File: src/rtl/sync_fifo_flex.sv
`default_nettype none
// ============================================================================
// Module   : sync_fifo_flex
// Brief    : Single-clock FIFO with standard/FWFT read, occupancy count,
//            almost-full/empty thresholds, sticky error flags and sync clear.
// Revision : 1.0  initial release
// ============================================================================
module sync_fifo_flex #(
    parameter int DATA_WIDTH    = 32,
    parameter int ADDR_WIDTH    = 3,
    parameter int FWFT          = 0,
    parameter int AFULL_THRESH  = 6,
    parameter int AEMPTY_THRESH = 2
) (
    input  logic                  clk,
    input  logic                  resetn,
    input  logic                  clr,
    input  logic                  w_en,
    input  logic [DATA_WIDTH-1:0] w_data,
    input  logic                  r_en,
    output logic [DATA_WIDTH-1:0] r_data,
    output logic                  r_valid,
    output logic                  full,
    output logic                  empty,
    output logic                  almost_full,
    output logic                  almost_empty,
    output logic [ADDR_WIDTH:0]   count,
    output logic                  overflow,
    output logic                  underflow
);

    localparam int                  c_depth_int = 2 ** ADDR_WIDTH;
    localparam logic [ADDR_WIDTH:0] c_depth     = (ADDR_WIDTH + 1)'(c_depth_int);
    localparam logic [ADDR_WIDTH:0] c_afull     = (ADDR_WIDTH + 1)'(AFULL_THRESH);
    localparam logic [ADDR_WIDTH:0] c_aempty    = (ADDR_WIDTH + 1)'(AEMPTY_THRESH);
    localparam logic [ADDR_WIDTH:0] c_cnt_one   = (ADDR_WIDTH + 1)'(1);
    localparam logic [ADDR_WIDTH-1:0] c_ptr_one = ADDR_WIDTH'(1);

    logic [DATA_WIDTH-1:0] r_mem [c_depth_int];
    logic [ADDR_WIDTH-1:0] r_wptr;
    logic [ADDR_WIDTH-1:0] r_rptr;
    logic [ADDR_WIDTH:0]   r_count;
    logic                  r_overflow;
    logic                  r_underflow;

    logic w_full;
    logic w_empty;
    logic w_write_ok;
    logic w_read_ok;

    assign w_full     = (r_count == c_depth);
    assign w_empty    = (r_count == '0);
    // clr wins over both requests, so neither side may move a pointer or the array
    assign w_write_ok = w_en & ~w_full  & ~clr;
    assign w_read_ok  = r_en & ~w_empty & ~clr;

    always_ff @(posedge clk or negedge resetn) begin
        if (!resetn) begin
            r_wptr      <= '0;
            r_rptr      <= '0;
            r_count     <= '0;
            r_overflow  <= 1'b0;
            r_underflow <= 1'b0;
        end else if (clr) begin
            r_wptr      <= '0;
            r_rptr      <= '0;
            r_count     <= '0;
            r_overflow  <= 1'b0;
            r_underflow <= 1'b0;
        end else begin
            if (w_write_ok) r_wptr <= r_wptr + c_ptr_one;
            if (w_read_ok)  r_rptr <= r_rptr + c_ptr_one;
            case ({w_write_ok, w_read_ok})
                2'b10:   r_count <= r_count + c_cnt_one;
                2'b01:   r_count <= r_count - c_cnt_one;
                default: r_count <= r_count;
            endcase
            if (w_en & w_full)  r_overflow  <= 1'b1;
            if (r_en & w_empty) r_underflow <= 1'b1;
        end
    end

    always_ff @(posedge clk) begin
        if (w_write_ok) r_mem[r_wptr] <= w_data;
    end

    generate
        if (FWFT != 0) begin : g_fwft
            // Head word is presented combinationally; forced to zero while empty
            assign r_data  = w_empty ? '0 : r_mem[r_rptr];
            assign r_valid = ~w_empty;
        end else begin : g_std
            logic [DATA_WIDTH-1:0] r_rdata;
            logic                  r_rvalid;

            always_ff @(posedge clk or negedge resetn) begin
                if (!resetn) begin
                    r_rdata  <= '0;
                    r_rvalid <= 1'b0;
                end else if (clr) begin
                    r_rvalid <= 1'b0;
                end else begin
                    r_rvalid <= w_read_ok;
                    if (w_read_ok) r_rdata <= r_mem[r_rptr];
                end
            end

            assign r_data  = r_rdata;
            assign r_valid = r_rvalid;
        end
    endgenerate

    assign full         = w_full;
    assign empty        = w_empty;
    assign almost_full  = (r_count >= c_afull);
    assign almost_empty = (r_count <= c_aempty);
    assign count        = r_count;
    assign overflow     = r_overflow;
    assign underflow    = r_underflow;

endmodule
`default_nettype wire

File: config.mk
export PLATFORM = ihp-sg13g2
export DESIGN_NAME = sync_fifo_flex
export DESIGN_NICKNAME = d
export VERILOG_FILES = /design/src/rtl/sync_fifo_flex.sv
export SDC_FILE = /design/constraint.sdc
export NUM_CORES = 1
export LEC_CHECK = 0
export BUFFER_PORTS_ARGS = -buffer_cell sg13g2_buf_2
export CORE_UTILIZATION = 54
export DETAILED_ROUTE_END_ITERATION = 8
export GPL_TIMING_DRIVEN = 1
export PLACE_DENSITY = 0.81
export SYNTH_ARGS = -nofsm -noshare
export SYNTH_HDL_FRONTEND = slang
export SYNTH_SLANG_ARGS = --single-unit
File: constraint.sdc
create_clock -name clk -period 1.4 [get_ports clk]
set_input_delay 0.28 -clock clk [delete_from_list [all_inputs] [get_ports clk]]
set_output_delay 0.28 -clock clk [all_outputs]
set_load 0.01 [all_outputs]
# Word level (Yosys, flattened, before mapping)
# Memory sizes are Yosys's and may differ from the RTL's. A register that Yosys moved wholly into a read port is not among the register bits.
# Index checks and enable logic that the tools add are counted.
dict set report totals {
  ff_bits 13
  ramBits 256
  out_inout_bits 43
  elab_cells 46
  mem_count 1
}
# memory depth word_bits rd rd_clocked_by_memory_dff wr line_no
set mem_list {}
lappend mem_list {r_mem 8 32 1 1 1 39} ;# logic [DATA_WIDTH-1:0] r_mem [c_depth_int];
dict set report classes {
  add_sub_neg 4
  magnitude_cmp 2
  n_eq_ne 3
  muxes 13
  n_bitwise 9
  n_reduce_logical 8
}
# operator n
set op_table {}
lappend op_table {{3-bit 2-to-1 mux} 4}
lappend op_table {{4-bit case mux with 2 select lines} 1}
lappend op_table {{2-bit nonzero test} 4}
lappend op_table {{1-bit 2-to-1 mux} 7}
lappend op_table {{3-bit by 1-bit adder with 3-bit output (second input constant)} 2}
lappend op_table {{1-bit bitwise AND} 6}
lappend op_table {{4-bit by 1-bit adder with 4-bit output (second input constant)} 1}
lappend op_table {{4-bit == test (second input constant)} 1}
lappend op_table {{4-bit by 3-bit greater-or-equal comparator with 1-bit output (second input constant)} 1}
lappend op_table {{4-bit by 2-bit <= comparator with 1-bit output (second input constant)} 1}
lappend op_table {{4-bit logical NOT} 1}
lappend op_table {{4-bit 2-to-1 mux} 1}
lappend op_table {{4-bit by 1-bit subtractor with 4-bit output (second input constant)} 1}
lappend op_table {{1-bit NOT} 3}
lappend op_table {{3-bit nonzero test} 1}
lappend op_table {{2-bit by 1-bit == test with 1-bit output (second input constant)} 1}
lappend op_table {{2-bit == test (second input constant)} 1}
lappend op_table {{2-bit AND reduction} 1}
lappend op_table {{1-bit logical NOT} 1}

# Longest topological paths before layout
# Gate-level depths: netlist (run 1).
dict set report logic_depth {
  word_depth 7
  ltp_mapped 8
  ltp_nobuf 4
}

# Least setup slack after synthesis (run 1)
# Ideal clock, no wire load.
dict set report synth_path {
  path_kind {reg2reg}
  startpoint {reg r_count[1] (netlist: count[1])}
  endpoint {mem r_mem[0][0]}
  setup_time_ns 0.122
  t_arrival_ns 1.279
  required_ns 1.278
  path_slack_ns -0.001
  path_stages_with_launch 9
  n_path_buf 4
  synth_period_minus_slack_ns 1.401
  path_cell_list {dfrbpq_1 buf_16 or2_1 buf_8 o21ai_1 buf_4 nor4_2 buf_8 mux2_1}
}
dict set report synth_between {
  elab_chain_len 6
}
# item line_no
set synth_rtl {}
lappend synth_rtl {{start, declared} 42} ;# logic [ADDR_WIDTH:0] r_count;
lappend synth_rtl {{start signal, assigned} 74} ;# 2'b10: r_count <= r_count + c_cnt_one;
lappend synth_rtl {{start signal, assigned} 75} ;# 2'b01: r_count <= r_count - c_cnt_one;
lappend synth_rtl {{start signal, assigned} 76} ;# default: r_count <= r_count;
lappend synth_rtl {{4-bit == test} 51} ;# assign w_full = (r_count == c_depth);
lappend synth_rtl {{1-bit NOT} 54} ;# assign w_write_ok = w_en & ~w_full & ~clr;
lappend synth_rtl {{1-bit bitwise AND (2 in a row)} 54}
lappend synth_rtl {{1-bit 2-to-1 mux} 84} ;# if (w_write_ok) r_mem[r_wptr] <= w_data;
lappend synth_rtl {{1-bit 2-to-1 mux (not written as such)} 84}
lappend synth_rtl {{end, declared} 39}
# Every way passes these cells.

# Final worst setup path (run 1)
dict set report layout_path {
  startpoint {reg r_count[2] (netlist: count[2])}
  endpoint {mem r_mem[4][22]}
}
# Same word-level chain as after synthesis.

==> metrics, run 1 <==
placed cells=1,282; busiest grt layer=Metal2; Core ar.=about 46,000 µm²; Switching Share=16.6%; crit path kind=reg2reg; Cell Area, Synth=25,300 µm²; Crit. End Element=register; htree depth=3; most instantiated cells after synthesis=mux2_1 (416), dfrbpq_1 (301), buf_1 (63); Metal3 Use GR=14.1%; largest cells by area after synthesis=dfrbpq_1 (58%), mux2_1 (30%), mux4_1 (4.8%); worst r2r path cells=7; final worst-path cycle share=between 90% and 100%; RSZ-0062 raised after global routing=false; area occupied by registers=~15,000 µm²; standard-cell rows=56; clock power share=29.5%; cell area power density=794 nW/µm²; Mapped Avg Cell Area=27.1 µm²; simple-gate share of the synthesized area=2.02%; fillers=roughly 1,900; minimum clock period=between 1 and 1.5 ns; largest family of logic cells by synthesized area=multiplexers; vias in the first global route=8,707; max-fanout violation count=0; Yosys warnings=1; DRC=0; Fin. Hold Viols=0; sequential area share after synthesis=58.3%; clk buf depth=3; Yosys reg bits=301; fmax=0.751 GHz; layout cell share with drive strength beyond 1=15.7%; Well Taps=0; DP HPWL=30.3 mm; Pre-antenna DRT Iters=4; multiplexer share of the synthesized area=around 35%; Startpoint Class=register; Die X=251 µm; Slew headroom=85.5%; main flop type after synthesis=dfrbpq_1; Die Y=around 250 µm; Slew @ Worst Pin=0.363 ns; Metal4 GRT Util=0.0824%; Net Sw Power=about 4000 µW; # setup viols final=0; post-synthesis compound-gate area fraction=0.753%; worst path required time=approximately 1.6 ns; TritonCTS buffer count=47; CTS sink count=301; status=complete, no violations; Starting Density=a little under three fifths; pre-CTS WS=-0.0140 ns; drt total wl=40.8 mm; antenna viol nets, final=0; worst skew pair latency=0.31 ns; Vias per Instance=around 5.8; Worst-path clk slew=0.03 ns; PortBufs=79; post-synthesis cell count=934; Area Growth Syn to Fin=19.9%; VDD IR max=8100 µV; CTS tree=done; first-pass GRT wire length=62.5 mm; Reg power frac=59.3%; ANT cells=0; post-synth cell types=30; leak pwr=1.20 µW; area share of the leading cell type in the synthesized netlist=58.3%; internal power=20,100 µW; initial antenna violation count=0; NumNets Final=around 1,400; logic gate share of total power=between 10% and 20%; Hold/Removal Path Class=in2reg; per-cell routed wire length=30.6 µm; max_cap viols=0; Hold Slack=0.144 ns; total I/O pin count=80; hold path cells=2; largest net degree at the start of global routing=9; most common cell in the netlist=mux2_1; Root Buffer=buf_8; crit path max fanout=8; initial DRC count=305; grt Metal2 use=20.3%; total grt overflow=0; setup ws final=0.0676 ns; Vias=7,750; GRT Total Usage=between 8 and 9%; XOR/XNOR Fraction of Synth Area=less than 1%; CP arrival=1.52 ns; combined area of the multi-input logic cells=between 9000 and 10,000 µm²; Yosys top cell by area=dfrbpq_1; Placer Congestion=between 0.4 and 0.5; fin cells=1,335; clock skew=0.0118 ns; Die ar.=63,200 µm²; fin. max-slew vios=0
-- final cells by class --
cell class / instances / area share [%]
Sequential cell: 301 / 48.6
Multi-Input combinational cell: 524 / 31.4
Timing Repair Buffer: 197 / 6.95
Clock buffer: 50 / 6.76
Tie cell: 256 / 6.12
Inverter: 7 / 0.126
-- registers in the layout, summed over array words and instances (netlist names) --
register,cells
r_data,32
overflow,1
count,4
r_valid,1
r_wptr,3
r_rptr,3
underflow,1
r_mem,256
-- cell usage in the layout (no fill, tap or decap) --
| cell type | netlist | layout |
|---|---|---|
| mux2_1 | 416 | 416 |
| nand2b_1 | 3 | 3 |
| nor3_2 | 2 | 3 |
| tiehi | 1 | 256 |
| nor2_1 | 10 | 10 |
| nor2b_1 | 8 | 8 |
| nor4_2 | 2 | 2 |
| nand3_1 | 2 | 2 |
| mux4_1 | 32 | 32 |
| buf_16 | 1 | 40 |
| dfrbpq_2 | 0 | 1 |
| nand2_1 | 11 | 11 |
| nor3_1 | 3 | 2 |
| or2_1 | 2 | 2 |
| a221oi_1 | 2 | 2 |
| a21oi_2 | 1 | 1 |
| and3_1 | 2 | 2 |
| buf_8 | 9 | 29 |
| or4_1 | 1 | 1 |
| nand4_1 | 6 | 6 |
| dfrbpq_1 | 301 | 300 |
| xor2_1 | 3 | 3 |
| buf_1 | 63 | 44 |
| a21oi_1 | 8 | 8 |
| buf_2 | 27 | 111 |
| inv_1 | 7 | 7 |
| xnor2_1 | 1 | 1 |
| buf_4 | 1 | 23 |
| nand3b_1 | 1 | 1 |
| o21ai_1 | 7 | 7 |
| a22oi_1 | 1 | 1 |
-- cell families after synthesis --
| kind of cell | count (synthesis) |
|---|---|
| XOR/XNOR | 4 |
| other | 1 |
| buffers and inverters | 108 |
| flip-flops | 301 |
| AND/OR/NAND/NOR | 53 |
| AO/OA/AOI/OAI | 19 |
| multiplexers | 448 |
-- through the flow --
step,TNS (ns),area (µm²),util (%),total power (µW)
after global placement,0,28200,61.8,17000
after global routing,0,30300,66.3,24800
after detailed placement,-0.0513,28200,61.8,17100
final,0,30300,66.3,24100
after CTS,0,30300,66.3,24200
after floorplan,0,27100,-,16100
-- worst max-delay path, cell delays in order, from the launching register on --
cell and delay [ns]:
dfrbpq_1 0.24, or2_1 0.14, o21ai_1 0.10, buf_8 0.10, nor4_2 0.17, buf_8 0.14, buf_2 0.15, mux2_1 0.18
-- layer usage --
| layer | vias up | wire length [µm] |
|---|---|---|
| Metal2 | 3501 | 21800 |
| Metal3 | 65 | 18600 |
| Metal1 | 4184 | - |
| Metal4 | 0 | 512 |
| Metal5 | - | 0 |
-- power groups by stage --
stage	combinational, µW	clock [µW]	sequential (µW)
6_report	2690	7110	14300
4_1_cts	2720	7150	14300
3_5_place_dp	2690	0	14400
5_1_grt	2930	7450	14400
2_1_floorplan	1850	0	14300
3_3_place_gp	2620	0	14300
-- path summary, 6_finish.rpt --
| path | from | end | slack (ns) |
|---|---|---|---|
| min in group asynchronous | resetn | r_data[9] | 0.30 |
| max in group asynchronous | resetn | count[1] | 0.78 |
| worst min-delay path | clr | r_wptr[1] | 0.14 |
| worst max-delay path | count[2] | r_mem[4][22] | 0.07 |
| worst min register to register | overflow | overflow | 0.28 |
| worst max register to register | count[2] | r_mem[4][22] | 0.07 |
-- what timing repair did --
item	4_1_cts	5_1_grt
hold buffers	0	0
setup buffers	1	2
pin swaps	1	2
gates resized for setup	1	1
endpoints found under the setup margin	13	7
(Power assumes the default switching activity.)
==> inputs of run 2 (changes only) <==
Settings changed: CTS_CLUSTER_SIZE set to 6, MAX_ROUTING_LAYER set to Metal4.
==> run 2 against run 1 <==
  * Cell count grew 1.7%
  * Worst hold slack got worse by 0.021 ns
  * Flip-flop and latch count stayed put
  * Critical path type unchanged
  * Worst setup slack got worse by 0.0047 ns
==> metrics, run 2 (synthesis results as in run 1) <==
TritonCTS buffer count=60; crit-path max cell delay=~0.24 ns; routed wl Metal3=18.5 mm; VDD IR max=around 7400 µV; commonest non-fill, non-tap cell in the layout=mux2_1; PortBufs=79; CP arrival=1.55 ns; clock skew=0.0116 ns; ANT cells=0; DP HPWL=30.3 mm; worst skew pair latency=0.33 ns; max-fanout violation count=0; first-pass GRT wire length=about 63 mm; total I/O pin count=80; Vias per Instance=between 5 and 6; Hold Slack=0.123 ns; max_cap viols=0; final worst-path cycle share=95.5%; combined area of the multi-input logic cells=approximately 9500 µm²; fin cells=1,358; cell area power density=837 nW/µm²; vias in the first global route=8,840; per-cell routed wire length=30.2 µm; Well Taps=0; crit path max fanout=8; max reg flops=roughly 260; RSZ-0062 raised after global routing=false; DRC=0; cell mode on critical path=buf_8; setup slack, reg-to-reg=0.06 ns; initial antenna violation count=0; Slew headroom=86.0%; largest net degree at the start of global routing=9; crit path kind=reg2reg; Metal4 WL post-DR=561 µm; Slew @ Worst Pin=about 0.35 ns; Placer Congestion=0.583; NumNets Final=~1,400; Buf/Inv on CP=3; register name with the most flops=r_mem; Hold/Removal Path Class=in2reg; CTS sink count=301; worst reg2reg path endpoint=r_mem[4][17]; # setup viols final=0; Die X=251 µm; worst r2r path cells=7; fmax=0.748 GHz; critical-path cell list=or2_1 > o21ai_1 > buf_8 > nor4_2 > buf_8 > buf_2 > mux2_1; leak pwr=1.18 µW; Area Growth Syn to Fin=23.0%; initial DRC count=between 300 and 400; Top delay family on crit path=buffers and inverters; minimum clock period=1.34 ns; CP max stage cell=dfrbpq_1; drt total wl=41.0 mm; hold path cells=2; fillers=1,878; Hold Path Sink=r_wptr[1]; Core ar.=45,700 µm²; area occupied by registers=14,700 µm²; placed cells=1,282; Pre-antenna DRT Iters=4; Die Y=251 µm; Startpoint Class=register; Fin. Hold Viols=0; CTS tree=done; Crit. End Element=register; standard-cell rows=56; Hold Crit Start=clr; antenna viol nets, final=0; total grt overflow=0; worst path required time=1.61 ns; Vias=7,859; most frequent cells in the layout=mux2_1 (416), dfrbpq_1 (299), tiehi (256); status=complete, no violations; clk buf depth=3; Root Buffer=buf_8; RR Startpoint=count[2]; GRT Total Usage=between 10% and 20%; wl on Metal2=21.9 mm; Die ar.=approximately 63,000 µm²; Hold-fix buffers, CTS=0; layout cell share with drive strength beyond 1=16.7%; fin. max-slew vios=0; htree depth=3; Starting Density=55.3%; Worst-path clk slew=0.02 ns
-- run 2: final cells by class --
class | instances | area share (%)
Multi-Input combinational cell | 524 | 30.7
Clock buffer | 70 | 8.97
Clock inverter | 2 | 0.0525
Sequential cell | 301 | 47.4
Tie cell | 256 | 5.97
Timing Repair Buffer | 198 | 6.80
Inverter | 7 | 0.123
-- run 2: repair_timing --
action / in CTS / in global routing
setup buffers: 1 / 3
gates resized for setup: 0 / 3
pin swaps: 1 / 2
endpoints found under the setup margin: 5 / 36
-- run 2: worst max path at each step --
stage | startpoint | endpoint | slack [ns] | cells past startpoint
floorplan | count[2] | r_mem[4][10] | 0.01 | 8
global placement | w_en | r_mem[6][20] | 0.03 | 7
detailed placement | count[2] | r_mem[4][26] | -0.01 | 6
CTS | count[0] | r_data[16] | 0.001 | 6
global route | count[2] | r_mem[4][17] | 0.002 | 7
finish | count[2] | r_mem[4][17] | 0.06 | 7
-- run 2: where the power goes --
part           total (µW)  switching (µW)  internal [µW]
logic                2690            1010           1690
registers           14300             540          13800
clock network        9030            2750           6280
-- run 2: through the flow --
step | util (%) | setup WS (ns) | power [µW] | TNS (ns) | area, µm²
after detailed placement | 61.8 | -0.0140 | 17100 | -0.0513 | 28200
after floorplan | - | 0.0143 | 16100 | 0 | 27100
after CTS | 67.9 | 0.00141 | 26100 | 0 | 31100
final | 68.0 | 0.0629 | 26000 | 0 | 31100
after global routing | 68.0 | 0.00247 | 26800 | 0 | 31100
after global placement | 61.8 | 0.0295 | 17000 | 0 | 28200
-- run 2: layer usage --
layer	vias up	part of all wire (%)	track usage, %
Metal4	0	1.4	0.0549
Metal3	81	45	14.2
Metal5	-	0	-
Metal2	3555	53	20.8
Metal1	4223	-	-
==> inputs of run 3 (changes only) <==
Settings changed: RECOVER_POWER set to 50.
==> run 3 against run 2 <==
  * Global-route usage unchanged
  * Highest routed layer unchanged
  * Largest power group unchanged
  * Critical path depth is the same
  * Via count increased by 0.34%
  * Worst setup slack got worse by 0.0018 ns
  * Sequential share of layout area increased by 0.22 points
  * Worst hold slack better by 0.0012 ns
  * Flip-flop and latch count is the same
  * Register-to-register slack about the same
  * Total power shrank 0.41%
  * Fmax is 0.13% lower
  * Combinational power decreased by 4%
  * Non-clock buffer count did not move
==> metrics, run 3 (synthesis results as in run 1) <==
DP HPWL=30.3 mm; Vias per Instance=5.81; placed inst area=28,200 µm²; layout cell share with drive strength beyond 1=13.3%; wl on Metal2=21.9 mm; register name with the most flops=r_mem; per-cell routed wire length=~30 µm; first-pass GRT wire length=approximately 63 mm; design area=roughly 31,000 µm²; Crit. End Element=register; Fin. Hold Viols=0; status=complete, no violations; initial antenna violation count=0; max_cap viols=0; Area Growth Syn to Fin=22.4%; crit path max fanout=8; Slew headroom=85.9%; fmax=between 0.7 and 0.8 GHz; final worst-path cycle share=95.6%; drt total wl=40.9 mm; largest net degree at the start of global routing=9; crit path kind=reg2reg; most frequent cells in the layout=mux2_1 (416), dfrbpq_1 (299), tiehi (256); NumNets Final=1,385; CP arrival=1.55 ns; Placer Congestion=0.583; antenna viol nets, final=0; Startpoint Class=register; Die Y=251 µm; Hold/Removal Path Class=in2reg; Die X=between 200 and 300 µm; Fin Setup TNS=0 ns; total I/O pin count=80; Worst-path clk slew=0.02 ns; Slew @ Worst Pin=0.354 ns; Hold-fix buffers, CTS=0; Vias=7,886; Metal4 WL post-DR=555 µm; Starting Density=55.3%; clk buf depth=3; commonest non-fill, non-tap cell in the layout=mux2_1; ANT cells=0; routed wl Metal3=18.4 mm; Root Buffer=buf_8; setup slack, reg-to-reg=0.06 ns; PortBufs=79; worst path required time=1.61 ns; vias in the first global route=8,840; fin. max-slew vios=0; max-fanout violation count=0; Well Taps=0; Core ar.=45,700 µm²; cell area power density=837 nW/µm²; max reg flops=roughly 260; Die ar.=63,200 µm²; # setup viols final=0; leak pwr=1.18 µW; htree depth=3; Pre-antenna DRT Iters=4; DRC=0; worst skew pair latency=around 0.33 ns; total grt overflow=0; minimum clock period=between 1 and 1.5 ns; standard-cell rows=56; GRT Total Usage=between 10% and 20%; VDD IR max=10,500 µV; Hold Slack=0.124 ns; CTS sink count=around 300; total power=~26,000 µW; initial DRC count=332; clock skew=0.0105 ns; TritonCTS buffer count=60; CTS tree=done; RSZ-0062 raised after global routing=false
[run 3: cell types whose count changed in the layout (fill, tap and decap cells not counted)]
| cell | delta |
|---|---|
| buf_1 | +47 |
| buf_2 | -40 |
| buf_4 | -5 |
| buf_8 | -2 |
[run 3: area by class of cell]
class                      count  area [µm²]
timing repair buffer         198        1970
sequential                   301       14700
tie                          256        1860
fill                        1901       14800
multi-input combinational    524        9530
inverter                       7        38.1
clock inverter                 2        16.3
clock buffer                  70        2790
[run 3: final timing paths]
check                          endpoint  depth (start not counted)      from
max                        r_mem[4][17]                          7  count[2]
min                           r_wptr[1]                          2       clr
max reg2reg                r_mem[4][17]                          7  count[2]
min reg2reg                    overflow                          2  overflow
max in group asynchronous    r_data[27]                          2    resetn
min in group asynchronous     r_data[9]                          1    resetn
[run 3: where the power goes]
group          total, µW  internal [µW]  switching [µW]
logic               2590           1590            1000
clock network       9030           6280            2750
registers          14300          13800             534
total              25900          21600            4280
[run 3: what timing repair did]
action,in CTS,in global routing
endpoints found under the hold margin,0,0
pin swaps,1,2
gates resized for setup,0,3
setup buffers,1,3
setup endpoints to repair,5,36
[run 3: worst max-delay path: stages (launching register included)]
cell	delay (ns)
dfrbpq_1	0.24
or2_1	0.16
o21ai_1	0.10
buf_8	0.10
nor4_2	0.17
buf_8	0.13
buf_2	0.14
mux2_1	0.18
[run 3: routing by layer]
metal | up-vias | track usage [%] | part of all wire [%]
Metal4 | 0 | 0.0549 | 1.4
Metal3 | 85 | 14.2 | 45
Metal5 | - | - | 0
Metal1 | 4224 | - | -
Metal2 | 3577 | 20.8 | 54
[run 3: stage by stage]
stage	setup slack, ns	std cells	util, %
finish	0.0612	1358	67.7
global route	0.00247	1358	67.7
CTS	0.00141	1355	67.9
detailed placement	-0.0140	1282	61.8
global placement	0.0295	1282	61.8
floorplan	0.0143	1189	-
